**src/rtl/stack_pkg.sv**
```systemverilog
// stack_pkg: command and state encodings shared by the stack controller.
package stack_pkg;
  typedef enum logic [1:0] {
    OP_NOP     = 2'd0,
    OP_PUSH    = 2'd1,
    OP_POP     = 2'd2,
    OP_REPLACE = 2'd3
  } op_t;
  typedef enum logic [1:0] {
    IDLE = 2'd0,
    WR   = 2'd1,
    RD1  = 2'd2,
    RD2  = 2'd3
  } state_t;
endpackage

```
**src/rtl/stack_ctrl.sv**
```systemverilog
// stack_ctrl: data stack sequencer caching tos/nos and spilling deeper words to a registered-read RAM.
module stack_ctrl
  import stack_pkg::*;
#(
  parameter int AW = 8,
  parameter int DW = 32,
  parameter int MAX_DEPTH = (1 << AW) + 2
) (
  input  logic          clk,
  input  logic          rst,
  input  logic          cmd_valid,
  input  logic [1:0]    cmd_op,
  input  logic [DW-1:0] cmd_data,
  output logic          cmd_ready,
  input  logic          clr_err,
  output logic [DW-1:0] tos,
  output logic [DW-1:0] nos,
  output logic [AW+1:0] depth,
  output logic          overflow,
  output logic          underflow,
  output logic [AW-1:0] ram_addr,
  output logic [DW-1:0] ram_wdata,
  output logic          ram_wen,
  input  logic [DW-1:0] ram_rdata
);
  localparam logic [AW+1:0] FULL = (AW+2)'(MAX_DEPTH);
  localparam logic [AW+1:0] ONE  = (AW+2)'(1);
  localparam logic [AW+1:0] TWO  = (AW+2)'(2);
  state_t state;
  logic [AW:0] sp, sp_dec;
  assign cmd_ready = state == IDLE;
  assign sp_dec = sp - 1'b1;
  always_ff @(posedge clk) begin
    if (rst) begin
      state     <= IDLE;
      tos       <= '0;
      nos       <= '0;
      depth     <= '0;
      sp        <= '0;
      overflow  <= 1'b0;
      underflow <= 1'b0;
      ram_addr  <= '0;
      ram_wdata <= '0;
      ram_wen   <= 1'b0;
    end else begin
      ram_wen <= 1'b0;
      // clear first so an error raised this same cycle wins
      if (clr_err) begin
        overflow  <= 1'b0;
        underflow <= 1'b0;
      end
      case (state)
        IDLE: if (cmd_valid) begin
          case (op_t'(cmd_op))
            OP_NOP: ;
            OP_PUSH: if (depth == FULL) overflow <= 1'b1;
            else begin
              tos   <= cmd_data;
              nos   <= tos;
              depth <= depth + ONE;
              if (depth >= TWO) begin
                ram_addr  <= sp[AW-1:0];
                ram_wdata <= nos;
                ram_wen   <= 1'b1;
                sp        <= sp + 1'b1;
                state     <= WR;
              end
            end
            OP_POP: if (depth == '0) underflow <= 1'b1;
            else begin
              tos   <= nos;
              depth <= depth - ONE;
              if (depth <= TWO) nos <= '0;
              else begin
                ram_addr <= sp_dec[AW-1:0];
                sp       <= sp_dec;
                state    <= RD1;
              end
            end
            OP_REPLACE: tos <= cmd_data;
          endcase
        end
        WR:  state <= IDLE;
        RD1: state <= RD2;
        RD2: begin
          nos   <= ram_rdata;
          state <= IDLE;
        end
        default: state <= IDLE;
      endcase
    end
  end
endmodule

```
**config.mk**
```make
export PLATFORM = ihp-sg13g2
export DESIGN_NAME = stack_ctrl
export DESIGN_NICKNAME = d
export VERILOG_FILES = /design/src/rtl/stack_pkg.sv /design/src/rtl/stack_ctrl.sv
export SDC_FILE = /design/constraint.sdc
export NUM_CORES = 1
export LEC_CHECK = 0
export BUFFER_PORTS_ARGS = -buffer_cell sg13g2_buf_2
export CORE_MARGIN = 20
export CORE_UTILIZATION = 50
export DETAILED_ROUTE_END_ITERATION = 10
export PLACE_DENSITY = 0.74
export SYNTH_ARGS = -nofsm -noshare
export SYNTH_HDL_FRONTEND = slang
export SYNTH_SLANG_ARGS = --single-unit
```
**constraint.sdc**
```tcl
create_clock -name clk -period 1.8 [get_ports clk]
set_input_delay 0.27 -clock clk [delete_from_list [all_inputs] [get_ports clk]]
set_output_delay 0.27 -clock clk [all_outputs]
set_load 0.1 [all_outputs]
```
==> impl_metrics.env, run 1 <==
export IMPL_antenna_found_initial=0
export IMPL_setup_ws_ns=0.1224
export IMPL_drt_iter0_markers=397
export IMPL_yosysWarningCount=1
export IMPL_io_pins=188
export IMPL_routed_wl_mm=31.34
export IMPL_maxCapViolCount=0
export IMPL_cts_sinks=127
export IMPL_fin_util_pct=66.22
export IMPL_ir_drop_mv=5.793
export IMPL_tapCellCount=0
export IMPL_p_leak_nw=656.1
export IMPL_cpPeakStageDelay_ns=0.49
export IMPL_drt_first_pass_iters=4
export IMPL_synth_distinct_cells=39
export IMPL_relSlewSlack_pct=76.61
export IMPL_worstPathMaxFanout=8
export IMPL_cts_clk_slew_worst_paths_ns=0.03
export IMPL_coreArea_sq_um=25760
export IMPL_ys_seq_area_share_pct=47.03
export IMPL_critPathBufInv=2
export IMPL_globalRoute_totalOverflow=0
export IMPL_required_ns=2.04
export IMPL_cellPowerDensity_nw_per_um2=530.8
export IMPL_ys_ff_latch=127
export IMPL_path_cells="or4_1 > or4_2 > nand4_1 > buf_8 > buf_8 > o21ai_1 > a21oi_1"
export IMPL_place_worst_setup_slack_ns=0.1554
export IMPL_clock_latency_ns=0.37
export IMPL_gp_congestion=0.6033
export IMPL_grt_use_total_pct=10.07
export IMPL_ys_flop_type="dfrbpq_1"
export IMPL_fin_crit_ns=1.678
export IMPL_fmax_mhz=596.1
export IMPL_critPathLaunchType="flip-flop"
export IMPL_cts_inserted_buffers=49
export IMPL_cpLargestDelayFamily="simple AND/OR/NAND/NOR gates"
export IMPL_avgViaCountPerCell=5.634
export IMPL_grt_pass1_vias=6850
export IMPL_hp_class="in2reg"
export IMPL_detailed_place_hpwl_mm=24.73
export IMPL_syn2layout_area_growth_pct=28.92
export IMPL_drive_above_1_share_pct=22.53
export IMPL_drv_fanout=1
export IMPL_cp_slowest_cell="nand4_1"
export IMPL_antenna_cells=0
export IMPL_placed_area_sq_um=15550
export IMPL_tightest_slew_ns=0.5865
export IMPL_hold_violations=0
export IMPL_vias=6727
export IMPL_start_util_pct=51.37
export IMPL_syn_avg_cell_area_sq_um=16.52
export IMPL_cts_resized=0
export IMPL_crit_path_end_kind="flip-flop"
export IMPL_wl_per_cell_microns=26.25
export IMPL_violations="max-fanout violations"
export IMPL_detail_route_antenna_nets=0
export IMPL_die_x_microns=202.7
export IMPL_fin_crit_sh_pct=93.20
export IMPL_cts_max_level=5
export IMPL_worstPathArrival_ns=1.91
export IMPL_syn_inst=801
export IMPL_setup_viol=0
export IMPL_finalClockSkew_ns=0.006457
export IMPL_hold_buffers=0
export IMPL_cts_tree="built"
export IMPL_drc=0
export IMPL_rows=42
export IMPL_cts_path_max_buffers=3
export IMPL_nNetsFinal=1265
export IMPL_cts_setup_buffers=0
export IMPL_fillers=1291
export IMPL_finalSetupTns_ns=0
export IMPL_rsz0062_at_grt="false"
export IMPL_crit_top_cell="buf_8"
export IMPL_grt_pass1_wl_mm=47.46
export IMPL_finalMaxSlewViolations=0
export IMPL_path_class="reg2reg"
export IMPL_placed_cells=1144
export IMPL_portBuffers=187
export IMPL_root_buffer="buf_8"
export IMPL_syn_area_sq_um=13230
export IMPL_fin_cells=1194
export IMPL_outcome="finished, violations left"
export IMPL_chipHeight_microns=202.7
export IMPL_postLayoutCellArea_sq_um=17060
export IMPL_die_area_sq_um=41080
export IMPL_grt_max_degree=17
[layout make-up]
cell class / instances / area [sq um] / share of cell area (%)
Clock inverter: 1 / 5.443 / 0.03191
Sequential cell: 127 / 6222 / 36.47
Inverter: 43 / 234.1 / 1.372
Timing Repair Buffer: 301 / 2678 / 15.70
Multi-Input combinational cell: 546 / 5492 / 32.20
Clock buffer: 49 / 1504 / 8.818
Tie cell: 127 / 921.7 / 5.404
[per-stage QoR]
stage | power, W | hold WS (ns)
after floorplan | 0.005123 | 0.2967
after global placement | 0.005362 | 0.2850
after detailed placement | 0.005376 | 0.2905
after CTS | 0.009076 | 0.07316
after global routing | 0.009319 | 0.07841
final | 0.009053 | 0.08470
[sequential cells by signal, summed over array words and instances, names as in the netlist]
signal and flops:
nos 32, ram_wdata 32, tos 32, depth 10
ram_addr 8, sp 8, state 2, overflow 1
ram_wen 1, underflow 1
[cell families after synthesis]
group | share of synthesized area [%]
compound gates | 15.28
xor+xnor | 1.097
buf+inv | 11.41
flops | 47.03
mux | 6.048
other cells | 0.05486
simple gates | 19.08
[synth_stat cells (all sizes together) (10+ instances only)]
library cell	count	share of area [%]
nor4	35	3.0
nor2b	16	1.1
nand2	104	5.7
a21oi	82	5.7
and2	40	2.7
nand3	10	0.69
mux2	44	6.0
buf	78	9.0
o21ai	79	5.4
inv	43	1.8
nor2	31	1.7
dfrbpq	127	47
a22oi	35	2.9
[worst reg2reg max path: stages (launching register included)]
cell and delay (ns):
dfrbpq_1 0.26, or4_1 0.18, or4_2 0.12, nand4_1 0.49, buf_8 0.23, buf_8 0.10
o21ai_1 0.11, a21oi_1 0.07
[placed cells by master, fill, tap and decap left out, types with 4 or more instances in the layout]
cell	instances
or2_1	4
a21oi_1	79
buf_1	94
a22oi_1	35
a221oi_1	7
nor2b_1	15
and3_1	5
nand3_1	10
or3_1	6
buf_8	40
inv_1	44
nor3_1	9
dfrbpq_1	127
xnor2_1	9
buf_2	197
nor2_1	30
nand4_1	9
nor4_1	33
nand2_1	104
buf_16	16
nand2b_1	7
o21ai_1	79
a21o_1	5
mux2_1	43
and2_1	40
tiehi	127
[where the power goes]
part,switching [W],internal [W]
clock,0.00106,0.00263
combinational,0.000907,0.000361
sequential,0.0000689,0.00402
[per-layer routing]
metal / GRT usage, % / wire [microns]
Metal5: 0 / 0
Metal4: 0.03209 / 1027
Metal3: 16.32 / 14270
Metal2: 24.85 / 16040
[final timing paths]
path | cells past startpoint | slack [ns] | to | startpoint
worst max register to register | 7 | 0.12 | tos[21] | depth[6]
worst min register to register | 2 | 0.29 | ram_wdata[4] | ram_wdata[4]
worst max-delay path | 7 | 0.12 | tos[21] | depth[6]
worst min-delay path | 2 | 0.08 | ram_wen | rst
Power figures use the tool's default switching activity.
==> run 2: changes to the inputs <==
- CORE_UTILIZATION: 50 -> 34
- PLACE_DENSITY: 0.74 -> 0.53
==> impl_metrics.env, run 2 (synthesized netlist as in run 1, its figures left out) <==
export IMPL_outcome="finished, violations left"
export IMPL_violations="max-fanout violations"
export IMPL_switching_share_pct=22.71
export IMPL_die_area_sq_um=56290
export IMPL_hold_violations=0
export IMPL_grt_max_degree=17
export IMPL_worstPathMaxFanout=8
export IMPL_detailed_place_hpwl_mm=27.07
export IMPL_cts_setup_buffers=0
export IMPL_routed_wl_mm=33.56
export IMPL_cts_max_level=5
export IMPL_r2r_slack_ns=0.23
export IMPL_fin_crit_sh_pct=87.08
export IMPL_root_buffer="buf_8"
export IMPL_place_worst_setup_slack_ns=0.1930
export IMPL_wl_per_cell_microns=28.30
export IMPL_hold_buffers=0
export IMPL_io_pins=188
export IMPL_pwr_share_clk_pct=41.0
export IMPL_path_class="reg2reg"
export IMPL_p_comb_share_pct=13.7
export IMPL_finalMaxSlewViolations=0
export IMPL_drc=0
export IMPL_gp_congestion=0.5100
export IMPL_drt_iter0_markers=265
export IMPL_fmax_mhz=638.0
export IMPL_ir_drop_mv=7.201
export IMPL_rsz0062_at_grt="false"
export IMPL_switchingPower_w=0.002053
export IMPL_final_cell_mix="204 x buf_2, 127 x dfrbpq_1, 127 x tiehi"
export IMPL_largestRegisters="nos: 32 flops, ram_wdata: 32 flops, tos: 32 flops"
export IMPL_critPathLaunchType="flip-flop"
export IMPL_finalSetupTns_ns=0
export IMPL_relSlewSlack_pct=87.43
export IMPL_cts_path_max_buffers=3
export IMPL_avgViaCountPerCell=5.533
export IMPL_portBuffers=187
export IMPL_maxCapViolCount=0
export IMPL_setup_viol=0
export IMPL_final_common_cell="buf_2"
export IMPL_cts_resized=0
export IMPL_drive_above_1_share_pct=22.77
export IMPL_rows=51
export IMPL_crit_path_end_kind="flip-flop"
export IMPL_cts_inserted_buffers=49
export IMPL_cellPowerDensity_nw_per_um2=534.6
export IMPL_globalRoute_totalOverflow=0
export IMPL_tightest_slew_ns=0.3151
export IMPL_wl_metal4_microns=690
export IMPL_p_leak_nw=1399
export IMPL_intPower_w=0.006988
export IMPL_nNetsFinal=1257
export IMPL_grt_use_total_pct=7.880
export IMPL_fin_util_pct=44.58
export IMPL_drt_first_pass_iters=5
export IMPL_cts_tree="built"
export IMPL_coreArea_sq_um=37940
export IMPL_grt_pass1_vias=6999
export IMPL_setup_ws_ns=0.2325
export IMPL_grt_pass1_wl_mm=50.12
export IMPL_vias=6562
export IMPL_die_x_microns=237.3
export IMPL_start_util_pct=34.87
export IMPL_top_layer="Metal4"
export IMPL_fin_crit_ns=1.567
export IMPL_share_seq_of_total_power_pct=45.3
export IMPL_syn2layout_area_growth_pct=27.84
export IMPL_antenna_found_initial=0
export IMPL_clock_latency_ns=0.37
export IMPL_worstPathArrival_ns=1.82
export IMPL_cts_clk_slew_worst_paths_ns=0.02
export IMPL_antenna_cells=0
export IMPL_drv_fanout=1
export IMPL_wl_metal3_mm=16.01
export IMPL_detail_route_antenna_nets=0
export IMPL_required_ns=2.05
export IMPL_hp_class="in2reg"
export IMPL_finalClockSkew_ns=0.01577
export IMPL_chipHeight_microns=237.3
export IMPL_tapCellCount=0
export IMPL_cts_sinks=127
export IMPL_wl_metal2_mm=16.86
run 2: per-layer routing:
metal | vias up | global-route usage (%)
Metal1 | 3509 | -
Metal2 | 2941 | 18.42
Metal3 | 112 | 13.56
Metal4 | 0 | 0
Metal5 | - | 0
run 2: path summary, 6_finish.rpt:
kind	startpoint	end	cells after the start
worst max-delay path	state[1]	nos[28]	8
worst min-delay path	rst	ram_wen	2
worst max register to register	state[1]	nos[28]	8
worst min register to register	ram_addr[7]	ram_addr[7]	2
run 2: area by class of cell:
class	count	area, sq um
multi-input cells	546	5492
tie cells	127	921.7
repair buffers	293	2535
inverters	43	234.1
clock inverters	1	5.443
clock buffers	49	1504
fillers	2361	21030
flip-flops and latches	127	6222
run 2: critical path, stage by stage (launching register included):
cell      delay, ns
dfrbpq_1       0.19
or2_1          0.22
inv_1          0.11
nand3b_1       0.14
a221oi_1       0.20
buf_2          0.20
buf_1          0.21
o21ai_1        0.11
and2_1         0.09
run 2: power by group through the flow:
stage / registers (W) / clock network (W) / logic [W]
global route: 0.00411 / 0.00390 / 0.00134
finish: 0.00410 / 0.00371 / 0.00124
detailed placement: 0.00413 / 0 / 0.00124
CTS: 0.00410 / 0.00375 / 0.00125
floorplan: 0.00455 / 0 / 0.000573
global placement: 0.00412 / 0 / 0.00125
run 2: per-stage QoR:
step / hold WS (ns) / std cells / cell area, sq um / total power [W]
global placement: 0.2864 / 1136 / 15400 / 0.005368
floorplan: 0.2967 / 927 / 14150 / 0.005123
CTS: 0.08111 / 1186 / 16910 / 0.009100
detailed placement: 0.2856 / 1136 / 15400 / 0.005371
finish: 0.09360 / 1186 / 16910 / 0.009042
global route: 0.08661 / 1186 / 16910 / 0.009345
==> run 3: changes to the inputs <==
- BUFFER_PORTS_ARGS: -buffer_cell sg13g2_buf_2 -> -buffer_cell sg13g2_buf_1
==> impl_metrics.env, run 3 (synthesized netlist as in run 1, its figures left out) <==
export IMPL_cpLargestDelayFamily="buffers and inverters"
export IMPL_setup_viol=0
export IMPL_cellPowerDensity_nw_per_um2=540.8
export IMPL_cts_inserted_buffers=49
export IMPL_outcome="finished, violations left"
export IMPL_wl_per_cell_microns=27.92
export IMPL_fin_cells=1191
export IMPL_maxCapViolCount=0
export IMPL_cts_sinks=127
export IMPL_syn2layout_area_growth_pct=25.86
export IMPL_start_util_pct=34.87
export IMPL_drive_above_1_share_pct=6.633
export IMPL_cts_resized=0
export IMPL_path_cells="buf_1 > nand3b_1 > or4_2 > nand4_1 > buf_2 > buf_1 > buf_1 > a21oi_1"
export IMPL_wl_metal4_microns=323
export IMPL_switchingPower_w=0.002054
export IMPL_tightest_slew_ns=0.4777
export IMPL_antenna_cells=0
export IMPL_grt_pass1_vias=6829
export IMPL_wl_metal3_mm=15.70
export IMPL_cp_slowest_cell="or4_2"
export IMPL_p_leak_nw=1403
export IMPL_share_seq_of_total_power_pct=45.4
export IMPL_final_common_cell="buf_1"
export IMPL_drt_first_pass_iters=4
export IMPL_die_area_sq_um=56290
export IMPL_cts_tree="built"
export IMPL_grt_max_degree=17
export IMPL_worstPathArrival_ns=1.80
export IMPL_top_layer="Metal5"
export IMPL_cts_setup_buffers=0
export IMPL_tapCellCount=0
export IMPL_drt_iter0_markers=253
export IMPL_critPathLaunchType="flip-flop"
export IMPL_die_x_microns=237.3
export IMPL_portBuffers=187
export IMPL_register_area_sq_um=6222
export IMPL_multi_input_area_sq_um=5492
export IMPL_worstPathMaxFanout=8
export IMPL_cts_max_level=5
export IMPL_finalClockSkew_ns=0.01927
export IMPL_gp_congestion=0.5069
export IMPL_largestRegisters="nos: 32 flops, ram_wdata: 32 flops, tos: 32 flops"
export IMPL_root_buffer="buf_8"
export IMPL_ir_drop_mv=7.021
export IMPL_drv_fanout=1
export IMPL_rsz0062_at_grt="false"
export IMPL_switching_share_pct=22.81
export IMPL_crit_path_end_kind="flip-flop"
export IMPL_grt_pass1_wl_mm=49.45
export IMPL_hold_violations=0
export IMPL_path_class="reg2reg"
export IMPL_p_comb_share_pct=13.4
export IMPL_avgViaCountPerCell=5.470
export IMPL_hp_class="in2reg"
export IMPL_critPathBufInv=4
export IMPL_finalMaxSlewViolations=0
export IMPL_vias=6515
export IMPL_finalSetupTns_ns=0
export IMPL_placed_cells=1141
export IMPL_violations="max-fanout violations"
export IMPL_fmax_mhz=645.2
export IMPL_grt_use_total_pct=7.813
export IMPL_intPower_w=0.006951
export IMPL_drc=0
export IMPL_rows=51
export IMPL_fillers=2405
export IMPL_io_pins=188
export IMPL_final_cell_mix="281 x buf_1, 127 x dfrbpq_1, 127 x tiehi"
export IMPL_holdWs_ns=0.1368
export IMPL_routed_wl_mm=33.25
export IMPL_detail_route_antenna_nets=0
export IMPL_chipHeight_microns=237.3
export IMPL_relSlewSlack_pct=80.95
export IMPL_cts_clk_slew_worst_paths_ns=0.02
export IMPL_required_ns=2.05
export IMPL_globalRoute_totalOverflow=0
export IMPL_wl_metal2_mm=17.20
export IMPL_hold_buffers=0
export IMPL_detailed_place_hpwl_mm=26.99
export IMPL_clock_latency_ns=0.38
export IMPL_nNetsFinal=1262
export IMPL_coreArea_sq_um=37940
export IMPL_fin_crit_ns=1.550
export IMPL_pwr_share_clk_pct=41.2
export IMPL_cts_path_max_buffers=3
export IMPL_fin_crit_sh_pct=86.10
export IMPL_cpPeakStageDelay_ns=0.24
export IMPL_antenna_found_initial=0
export IMPL_crit_top_cell="buf_1"
-- run 3: worst register-to-register path, stage delays in order, from the launching register on --
cell,delay [ns]
dfrbpq_1,0.22
buf_1,0.18
nand3b_1,0.16
or4_2,0.24
nand4_1,0.10
buf_2,0.16
buf_1,0.17
buf_1,0.13
a21oi_1,0.07
-- run 3: final timing paths --
path	start	end	slack, ns	cells past startpoint
setup / recovery	depth[1]	tos[17]	0.25	8
hold / removal	clr_err	underflow	0.14	3
setup reg to reg	depth[1]	tos[17]	0.25	8
hold reg to reg	ram_wdata[10]	ram_wdata[10]	0.29	2
-- run 3: per-stage QoR --
stage / total power (W) / cell area, sq um / utilization [%] / worst slack, ns
3_5_place_dp: 0.005328 / 15140 / 39.91 / 0.2220
2_1_floorplan: 0.005123 / 14150 / - / 0.1980
6_report: 0.009006 / 16650 / 43.89 / 0.2501
3_3_place_gp: 0.005326 / 15140 / 39.91 / 0.2104
4_1_cts: 0.009049 / 16650 / 43.89 / 0.2180
5_1_grt: 0.009319 / 16650 / 43.89 / 0.1216
-- run 3: layout make-up --
type,count,area share [%]
clock buffer,49,9.032
clock inverter,1,0.03269
inverter,43,1.406
multi-input combinational,546,32.98
sequential,127,37.36
tie,127,5.535
timing repair buffer,298,13.65
-- run 3: power groups by stage --
stage	Sequential, W	Clock (W)	Combinational [W]
floorplan	0.00455	0	0.000573
global placement	0.00412	0	0.00121
detailed placement	0.00412	0	0.00121
CTS	0.00409	0.00375	0.00121
global route	0.00410	0.00392	0.00130
finish	0.00409	0.00371	0.00120
-- run 3: layer usage --
layer   global-route usage, %  vias up
Metal1                      -     3517
Metal2                  18.44     2922
Metal3                  13.27       72
Metal4                0.04675        4
Metal5                      0        -
